<file path="config.mk">
export PLATFORM = ihp-sg13g2
export DESIGN_NAME = cic_decim_ctrl
export DESIGN_NICKNAME = d
export VERILOG_FILES = /design/src/rtl/cic_pkg.sv /design/src/rtl/cic_rate_counter.sv /design/src/rtl/cic_decim_ctrl.sv
export SDC_FILE = /design/constraint.sdc
export NUM_CORES = 1
export LEC_CHECK = 0
export BUFFER_PORTS_ARGS = -buffer_cell sg13g2_buf_2
export CORE_MARGIN = 20
export CORE_UTILIZATION = 55
export CTS_BUF_LIST = sg13g2_buf_2
export CTS_CLUSTER_SIZE = 8
export DETAILED_ROUTE_END_ITERATION = 8
export PLACE_DENSITY_LB_ADDON = 0.15
export RECOVER_POWER = 25
export SLEW_MARGIN = 20
export SYNTH_ARGS = -nofsm -noshare
export SYNTH_HDL_FRONTEND = slang
export SYNTH_SLANG_ARGS = --single-unit
</file>
<file path="constraint.sdc">
create_clock -name clk -period 1.8 [get_ports clk]
set_input_delay 0.18 -clock clk [delete_from_list [all_inputs] [get_ports clk]]
set_output_delay 0.18 -clock clk [all_outputs]
set_load 0.05 [all_outputs]
</file>
<file path="src/rtl/cic_pkg.sv">
// Shared constants for the CIC decimation path.
// Holds the controller state encoding and default geometry (ratio width,
// filter order). The integrator/comb datapath modules import the same
// package so every block agrees on the sequencing states.
package cic_pkg;

    typedef enum logic [1:0] {
        ST_IDLE   = 2'd0,
        ST_FLUSH  = 2'd1,
        ST_WARMUP = 2'd2,
        ST_RUN    = 2'd3
    } cic_state_e;

    localparam int DEF_RATIO_W  = 16;
    localparam int DEF_N_STAGES = 4;

endpackage

</file>
<file path="src/rtl/cic_rate_counter.sv">
// Modulo-R decimation counter.
// Counts accepted samples 0 .. ratio-1. On the increment that hits ratio-1
// it wraps to 0 and registers a one-cycle terminal-count strobe, which
// appears the cycle after the accept (aligned with the registered
// integrator output).
// Ports:
//   clk, rst : clock, asynchronous active-high reset
//   clr      : synchronous clear of count and pending strobe
//   inc      : advance the counter (one accepted sample)
//   ratio    : modulus R (must be non-zero while counting)
//   count    : current count value
//   strobe   : registered terminal-count pulse
module cic_rate_counter #(
    parameter int RATIO_W = 16
) (
    input  logic               clk,
    input  logic               rst,
    input  logic               clr,
    input  logic               inc,
    input  logic [RATIO_W-1:0] ratio,
    output logic [RATIO_W-1:0] count,
    output logic               strobe
);

    logic term;

    assign term = (count == (ratio - RATIO_W'(1)));

    always_ff @(posedge clk or posedge rst) begin
        if (rst) begin
            count  <= '0;
            strobe <= 1'b0;
        end else if (clr) begin
            count  <= '0;
            strobe <= 1'b0;
        end else begin
            strobe <= inc && term;
            if (inc) begin
                count <= term ? '0 : count + RATIO_W'(1);
            end
        end
    end

endmodule

</file>
<file path="src/rtl/cic_decim_ctrl.sv">
// CIC decimator control and sequencing.
// Latches the decimation ratio, flushes the integrator and comb chains on
// every reconfiguration, generates integrator enables and the comb
// decimation strobe, discards the first N_STAGES comb outputs while the
// comb delay lines fill, and drives a valid/ready output handshake with a
// sticky overrun flag. No datapath arithmetic lives here.
//
// Handshake: a sample is taken when in_valid & in_ready; a decimated word
// is consumed when out_valid & out_ready. The input side is never stalled
// by the output side: a new word arriving while the previous one is still
// unconsumed overwrites it and sets overrun.
//
// Ports:
//   clk, rst            : clock, asynchronous active-high reset
//   cfg_ratio, cfg_load : ratio value and its one-cycle load pulse (0 = off)
//   cfg_busy            : high while flushing or warming up
//   in_valid, in_ready  : input sample handshake
//   integ_ce, integ_clr : integrator chain enable / synchronous clear
//   comb_ce, comb_clr   : comb chain enable (decimation strobe) / clear
//   out_valid, out_ready: output word handshake
//   overrun, ovr_clr    : sticky lost-word flag and its clear
module cic_decim_ctrl
    import cic_pkg::*;
#(
    parameter int RATIO_W  = DEF_RATIO_W,
    parameter int N_STAGES = DEF_N_STAGES
) (
    input  logic               clk,
    input  logic               rst,
    input  logic [RATIO_W-1:0] cfg_ratio,
    input  logic               cfg_load,
    output logic               cfg_busy,
    input  logic               in_valid,
    output logic               in_ready,
    output logic               integ_ce,
    output logic               integ_clr,
    output logic               comb_ce,
    output logic               comb_clr,
    output logic               out_valid,
    input  logic               out_ready,
    output logic               overrun,
    input  logic               ovr_clr
);

    localparam int CNT_W = $clog2(N_STAGES + 1);
    localparam logic [CNT_W-1:0] LAST_STAGE = CNT_W'(N_STAGES - 1);

    cic_state_e         state_q, state_d;
    logic [RATIO_W-1:0] ratio_q;
    logic [CNT_W-1:0]   flush_cnt;
    logic [CNT_W-1:0]   warm_cnt;
    logic [RATIO_W-1:0] dec_count;
    logic               accept;
    logic               ctr_clr;
    logic               out_valid_q;
    logic               overrun_q;
    logic               ovr_set;

    // ------------------------------------------------------------------
    // Next-state logic. A cfg_load overrides whatever the current state
    // would do, so reconfiguration always aborts cleanly.
    // ------------------------------------------------------------------
    always_comb begin
        state_d = state_q;
        unique case (state_q)
            ST_IDLE:   state_d = ST_IDLE;
            ST_FLUSH:  if (flush_cnt == LAST_STAGE) state_d = ST_WARMUP;
            ST_WARMUP: if (comb_ce && (warm_cnt == LAST_STAGE)) state_d = ST_RUN;
            ST_RUN:    state_d = ST_RUN;
            default:   state_d = ST_IDLE;
        endcase
        if (cfg_load) begin
            state_d = (cfg_ratio != '0) ? ST_FLUSH : ST_IDLE;
        end
    end

    always_ff @(posedge clk or posedge rst) begin
        if (rst) begin
            state_q <= ST_IDLE;
        end else begin
            state_q <= state_d;
        end
    end

    // ------------------------------------------------------------------
    // Combinational outputs derived from state.
    // ------------------------------------------------------------------
    // The cycle carrying cfg_load never accepts a sample: the old ratio
    // and the counter are about to be discarded.
    assign in_ready  = ((state_q == ST_WARMUP) || (state_q == ST_RUN)) && !cfg_load;
    assign accept    = in_valid && in_ready;
    assign integ_ce  = accept;
    assign integ_clr = (state_q == ST_FLUSH);
    assign comb_clr  = (state_q == ST_FLUSH);
    assign cfg_busy  = (state_q == ST_FLUSH) || (state_q == ST_WARMUP);

    // ------------------------------------------------------------------
    // Ratio latch and flush / warm-up counters.
    // ------------------------------------------------------------------
    always_ff @(posedge clk or posedge rst) begin
        if (rst) begin
            ratio_q   <= '0;
            flush_cnt <= '0;
            warm_cnt  <= '0;
        end else begin
            if (cfg_load) begin
                ratio_q <= cfg_ratio;
            end

            // Restarting FLUSH always begins a full-length count.
            if (cfg_load || (state_q != ST_FLUSH)) begin
                flush_cnt <= '0;
            end else begin
                flush_cnt <= flush_cnt + CNT_W'(1);
            end

            if (cfg_load || (state_q == ST_FLUSH)) begin
                warm_cnt <= '0;
            end else if ((state_q == ST_WARMUP) && comb_ce) begin
                warm_cnt <= warm_cnt + CNT_W'(1);
            end
        end
    end

    // ------------------------------------------------------------------
    // Decimation counter; its registered strobe is the comb enable.
    // Clearing on cfg_load drops any strobe already pending.
    // ------------------------------------------------------------------
    assign ctr_clr = cfg_load || (state_q == ST_FLUSH);

    cic_rate_counter #(
        .RATIO_W (RATIO_W)
    ) u_rate_counter (
        .clk    (clk),
        .rst    (rst),
        .clr    (ctr_clr),
        .inc    (accept),
        .ratio  (ratio_q),
        .count  (dec_count),
        .strobe (comb_ce)
    );

    // ------------------------------------------------------------------
    // Output handshake and overrun.
    // A comb_ce in RUN marks a fresh word next cycle; it takes priority
    // over consumption so back-to-back words have no bubble.
    // ------------------------------------------------------------------
    assign ovr_set = comb_ce && out_valid_q && !out_ready;

    always_ff @(posedge clk or posedge rst) begin
        if (rst) begin
            out_valid_q <= 1'b0;
            overrun_q   <= 1'b0;
        end else begin
            if (cfg_load || (state_q == ST_FLUSH)) begin
                out_valid_q <= 1'b0;
            end else if (comb_ce && (state_q == ST_RUN)) begin
                out_valid_q <= 1'b1;
            end else if (out_valid_q && out_ready) begin
                out_valid_q <= 1'b0;
            end

            if (ovr_set) begin
                overrun_q <= 1'b1;
            end else if (ovr_clr) begin
                overrun_q <= 1'b0;
            end
        end
    end

    assign out_valid = out_valid_q;
    assign overrun   = overrun_q;

endmodule
</file>
==> run summary, run 1 <==
status -> complete, no violations
RSZ-0062 raised after global routing -> false
Max-Cap Viols -> 0
Cell Pwr Density -> 366 nW/um^2
CTS tree -> built
antenna violations before repair -> 0
detailed-route via count -> 2059
Layout area overhead -> 8.60%
placed inst area -> 4910 um^2
Worst-path clk slew -> 0.07 ns
first drt pass iteration count -> 4
grt ovf -> 0
Avg Vias per Cell -> 6.28
Tmin final -> 1.66 ns
arrival time at the worst endpoint -> 1.79 ns
hold_buf cts -> 0
Final setup viols -> 0
Fmax achieved -> 0.603 GHz
GRT Total Usage -> 6.36%
Ant. Diodes -> 0
Max Root-Sink Buffers -> 2
Net count, final -> 347
FP Rows -> 23
CP Data Required Time -> 1.93 ns
num ports -> 30
Synth Instances -> 274
Metal3 wire length -> 3.82 mm
Metal4 WL -> 107 um
Core Box Area -> 7930 um^2
initial core utilization -> 58.3%
Slew @ Worst Pin -> 0.337 ns
first-pass GRT wire length -> 12.5 mm
routed length on Metal2 -> 3.82 mm
max-slew violations -> 0
post-route cell area -> 5020 um^2
Crit Path Max Fanout -> 6
Synth Cell Area -> 4620 um^2
Synth cell types -> 35
count leader, synth -> dfrbpq_1
Tcrit/Tclk final -> 92.1%
Metal4 GRT Util -> 0%
final clock skew -> 0.0115 ns
TritonCTS Buffers -> 9
crit start category -> flop
wire length per cell -> 23.6 um
TNS Setup -> 0 ns
Yosys top cell area share -> 45.6%
post-synthesis sequential area ratio -> 45.6%
ys flop type -> dfrbpq_1
Metal3 usage -> 11.0%
number of global-route vias before repair -> 2142
Die H -> 132 um
synth top area cells -> dfrbpq_1 (46%), mux2_1 (5.5%), nand2_1 (5.3%)
Clock Latency Late Sink -> 0.26 ns
drt total wl -> 7.75 mm
Metal2 Usage GRT -> 14.9%
Buffers on Ports -> 29
Hold WC Path Type -> input pin to flop
most frequent cells after synthesis -> dfrbpq_1 (43), nand2_1 (34), mux2_1 (14), nand3_1 (14)
residual DRC count -> 0
htree depth -> 3
Syn. warnings -> 1
CP Class -> flop to flop
die area -> 17300 um^2
Final Hold Fails -> 0
Post-DRT Antenna Nets -> 0
Syn Nets -> 296
largest net degree at the start of global routing -> 9
Worst setup EP type -> flop
die width -> 132 um
Most Used Layer, Global Route -> Metal2
ratio of cells with drive above 1 in the final layout -> 16.5%
DP HPWL -> 6.08 mm
cell taking the most area after synthesis -> dfrbpq_1
TAP cells -> 0
clk sink count -> 43
Max VDD drop -> 3.84 mV
clk root buf -> buf_2
relative slew slack -> 86.5%
Mean Syn Cell Area -> 16.9 um^2
Final GP Congestion -> 0.494
max-fanout violation count -> 0
Post-CTS Setup Bufs -> 0
# resized after CTS -> 0
post-synthesis register bit count -> 43
P_leak -> 202 nW
Initial DRC Count -> 82
==> logic make-up after synthesis <==
logic type	Yosys count	synth area share, %
AND/OR/NAND/NOR	126	25.9
flip-flops	43	45.6
AO/OA/AOI/OAI	42	9.70
buffers and inverters	24	4.99
XOR/XNOR	21	6.60
multiplexers	18	7.23
==> final cells by class <==
type / instances / area [um^2]
Clock buffer: 9 / 81.6
Sequential cell: 43 / 2110
Clock inverter: 5 / 27.2
Fill cell: 415 / 2910
Multi-Input combinational cell: 207 / 2280
Timing Repair Buffer: 51 / 448
Inverter: 13 / 70.8
==> state kept, by name, summed over array words and instances, names as in the netlist <==
signal and flops:
warm_cnt 3, flush_cnt 3, out_valid 1, u_rate_counter.strobe 1, u_rate_counter.count 16, overrun 1, ratio_q 16, state_q 2
==> final timing paths <==
path | from | to | slack, ns | cells after the start
max | ratio_q[1] | u_rate_counter.count[15] | 0.14 | 7
min | ovr_clr | overrun | 0.06 | 2
max reg2reg | ratio_q[1] | u_rate_counter.count[15] | 0.14 | 7
min reg2reg | flush_cnt[0] | flush_cnt[0] | 0.29 | 1
max in group asynchronous | rst | ratio_q[10] | 1.05 | 4
min in group asynchronous | rst | flush_cnt[0] | 0.24 | 2
==> worst max-delay path, stage by stage (launching register included) <==
cell and delay [ns]:
dfrbpq_1 0.23, or4_2 0.30, or4_1 0.22, or3_1 0.15
a22oi_1 0.09, and4_1 0.27, buf_1 0.16, a221oi_1 0.10
==> metal layers <==
| metal | share of wire, % | vias to the layer above |
|---|---|---|
| Metal1 | - | 1107 |
| Metal2 | 49 | 927 |
| Metal3 | 49 | 25 |
| Metal4 | 1.4 | 0 |
| Metal5 | 0 | - |
==> cell usage in the layout (no fill, tap or decap), types with 2 or more instances in the layout <==
cell	count
a21oi_1	13
xnor2_1	11
nand4_1	6
a21o_1	3
or2_2	2
nand2b_1	8
a221oi_1	9
nand3_1	14
and3_1	5
or3_1	2
a22oi_1	4
mux2_1	14
nor4_1	9
or2_1	8
or4_2	5
nand2_1	34
dfrbpq_1	43
and2_1	6
nor2b_1	5
buf_2	39
xor2_1	10
nor2_1	9
mux2_2	4
inv_1	18
nor3_1	7
and4_1	2
o21ai_1	13
buf_1	19
==> metrics by stage <==
step / util (%) / setup WS [ns] / hold slack (ns) / instances / total power, mW
after floorplan: - / 0.0103 / 0.254 / 274 / 1.49
after global placement: 61.9 / 0.193 / 0.272 / 314 / 1.54
after detailed placement: 61.9 / 0.167 / 0.273 / 314 / 1.54
after CTS: 63.3 / 0.138 / 0.0524 / 328 / 1.85
after global routing: 63.3 / 0.0202 / 0.0243 / 328 / 1.89
final: 63.3 / 0.142 / 0.0585 / 328 / 1.84
==> power breakdown <==
group / switching (mW) / internal [mW] / total, mW
combinational: 0.0903 / 0.0829 / 0.173
clock: 0.212 / 0.107 / 0.319
sequential: 0.0289 / 1.32 / 1.34
total: 0.331 / 1.51 / 1.84
Power figures use the tool's default switching activity.
==> run 2, diff against run 1 <==
--- a/config.mk
+++ b/config.mk
@@ -8,7 +8,6 @@
 export BUFFER_PORTS_ARGS = -buffer_cell sg13g2_buf_2
 export CORE_MARGIN = 20
 export CORE_UTILIZATION = 55
-export CTS_BUF_LIST = sg13g2_buf_2
 export CTS_CLUSTER_SIZE = 8
 export DETAILED_ROUTE_END_ITERATION = 8
 export PLACE_DENSITY_LB_ADDON = 0.15
==> run summary, run 2 (same netlist as run 1, synthesis figures left out) <==
P_leak -> 201 nW (-0.48%)
TAP cells -> 0 (unchanged)
Worst-path clk slew -> 0.05 ns (-0.02 ns)
Critical-path top delay cell -> or4_2
placed inst area -> 4910 um^2 (unchanged)
hold_buf cts -> 0 (unchanged)
Tcrit/Tclk final -> 91.8% (-0.24 points)
die width -> 132 um (unchanged)
max-fanout violation count -> 0 (unchanged)
GRT Total Usage -> 6.37% (+0.012 points)
FP Rows -> 23 (unchanged)
Cell Pwr Density -> 383 nW/um^2 (+4.5%)
number of cells on the critical path -> 7 (unchanged)
Avg Vias per Cell -> 6.19 (-1.4%)
CTS tree -> built
antenna violations before repair -> 0 (unchanged)
Metal3 wire length -> 3.82 mm (-0.10%)
Clock Latency Late Sink -> 0.23 ns (-0.03 ns)
TNS Setup -> 0 ns (unchanged)
biggest regs -> ratio_q: 16 flops, u_rate_counter.count: 16 flops
relative slew slack -> 85.7% (-0.81 points)
Die H -> 132 um (unchanged)
Ant. Diodes -> 0 (unchanged)
post-route cell area -> 5070 um^2 (+0.98%)
most common cell after layout, fill and taps aside -> dfrbpq_1
crit start category -> flop
Power, Total -> 1.94 mW (+5.5%)
Final setup viols -> 0 (unchanged)
Net count, final -> 347 (unchanged)
max-slew violations -> 0 (unchanged)
Post-DRT Antenna Nets -> 0 (unchanged)
Final GP Congestion -> 0.494 (unchanged)
detailed-route via count -> 2031 (-1.4%)
drt total wl -> 7.74 mm (about the same)
clk root buf -> buf_4
wire length per cell -> 23.6 um (about the same)
DP HPWL -> 6.08 mm (unchanged)
ratio of cells with drive above 1 in the final layout -> 16.5% (unchanged)
Crit Path Max Fanout -> 6 (unchanged)
Max Root-Sink Buffers -> 2 (unchanged)
Post-CTS Setup Bufs -> 0 (unchanged)
# resized after CTS -> 0 (unchanged)
Buffers on Ports -> 29 (unchanged)
RSZ-0062 raised after global routing -> false
status -> complete, no violations
grt ovf -> 0 (unchanged)
Fmax achieved -> 0.605 GHz (+0.26%)
FF-to-FF path depth -> 7 (unchanged)
Slew @ Worst Pin -> 0.358 ns (+0.0204 ns)
Final Hold Fails -> 0 (unchanged)
first-pass GRT wire length -> 12.4 mm (-0.12%)
Core Box Area -> 7930 um^2 (unchanged)
CP bufs+invs -> 1 (unchanged)
worst stage delay on the critical path -> 0.30 ns (about the same)
reg-to-reg slack, setup -> 0.15 ns (about the same)
crit-path leading delay family -> simple AND/OR/NAND/NOR gates
initial core utilization -> 58.3% (unchanged)
Max-Cap Viols -> 0 (unchanged)
routed length on Metal2 -> 3.86 mm (+1.0%)
residual DRC count -> 0 (unchanged)
largest net degree at the start of global routing -> 9 (unchanged)
CP Class -> flop to flop
Min Hold Slack -> 0.0880 ns (+0.0295 ns)
critical-path cell list -> or4_2 > or4_1 > or3_1 > a22oi_1 > and4_1 > buf_1 > a221oi_1
die area -> 17300 um^2 (unchanged)
Max Used Layer -> Metal4
arrival time at the worst endpoint -> 1.75 ns (-0.04 ns)
first drt pass iteration count -> 4 (unchanged)
Tmin final -> 1.65 ns (-0.00435 ns)
htree depth -> 3 (unchanged)
clk sink count -> 43 (unchanged)
Max VDD drop -> 4.61 mV (+20%)
CP Data Required Time -> 1.90 ns (-0.03 ns)
Initial DRC Count -> 98 (+20%)
Metal4 WL -> 68 um (-36%)
Hold WC Path Type -> input pin to flop
number of global-route vias before repair -> 2138 (-0.19%)
leading cell types in the layout, fill and taps excluded -> dfrbpq_1 (43), nand2_1 (34), buf_2 (30)
Worst Hold Path Cells -> 2 (unchanged)
TritonCTS Buffers -> 9 (unchanged)
num ports -> 30 (unchanged)
final clock skew -> 0.00602 ns (-0.00548 ns)
Layout area overhead -> 9.66%
Finished Core Util -> 63.9% (+0.62 points)
Worst setup EP type -> flop
[run 2: layout make-up]
cell class,instances,area (um^2)
clock buffer,9,131
timing repair buffer,51,448
sequential,43,2110
multi-input combinational,207,2280
inverter,13,70.8
fill,408,2860
clock inverter,5,27.2
[run 2: final timing paths]
kind / startpoint / to
max: ratio_q[1] / u_rate_counter.count[15]
min: ovr_clr / overrun
max reg2reg: ratio_q[1] / u_rate_counter.count[15]
min reg2reg: flush_cnt[0] / flush_cnt[0]
max in group asynchronous: rst / ratio_q[10]
min in group asynchronous: rst / flush_cnt[0]
[run 2: metal layers]
metal | vias up | GRT usage [%]
Metal3 | 12 | 11.0
Metal5 | - | 0
Metal1 | 1109 | -
Metal2 | 910 | 14.9
Metal4 | 0 | 0
[run 2: worst reg2reg max path, delay by kind of cell (launching register included)]
kind | cells | stage delay, ns
buffers and inverters | 1 | 0.16
AO/OA/AOI/OAI | 2 | 0.19
AND/OR/NAND/NOR | 4 | 0.94
flip-flops | 1 | 0.22
[run 2: stage by stage]
step	setup WS [ns]	instances
final	0.147	328
after global routing	0.0394	328
after CTS	0.153	328
after detailed placement	0.167	314
after global placement	0.193	314
after floorplan	0.0103	274
[run 2: report_power, final]
| group | switching, mW | internal (mW) |
|---|---|---|
| registers | 0.0288 | 1.32 |
| logic | 0.0906 | 0.0829 |
| clock network | 0.219 | 0.192 |
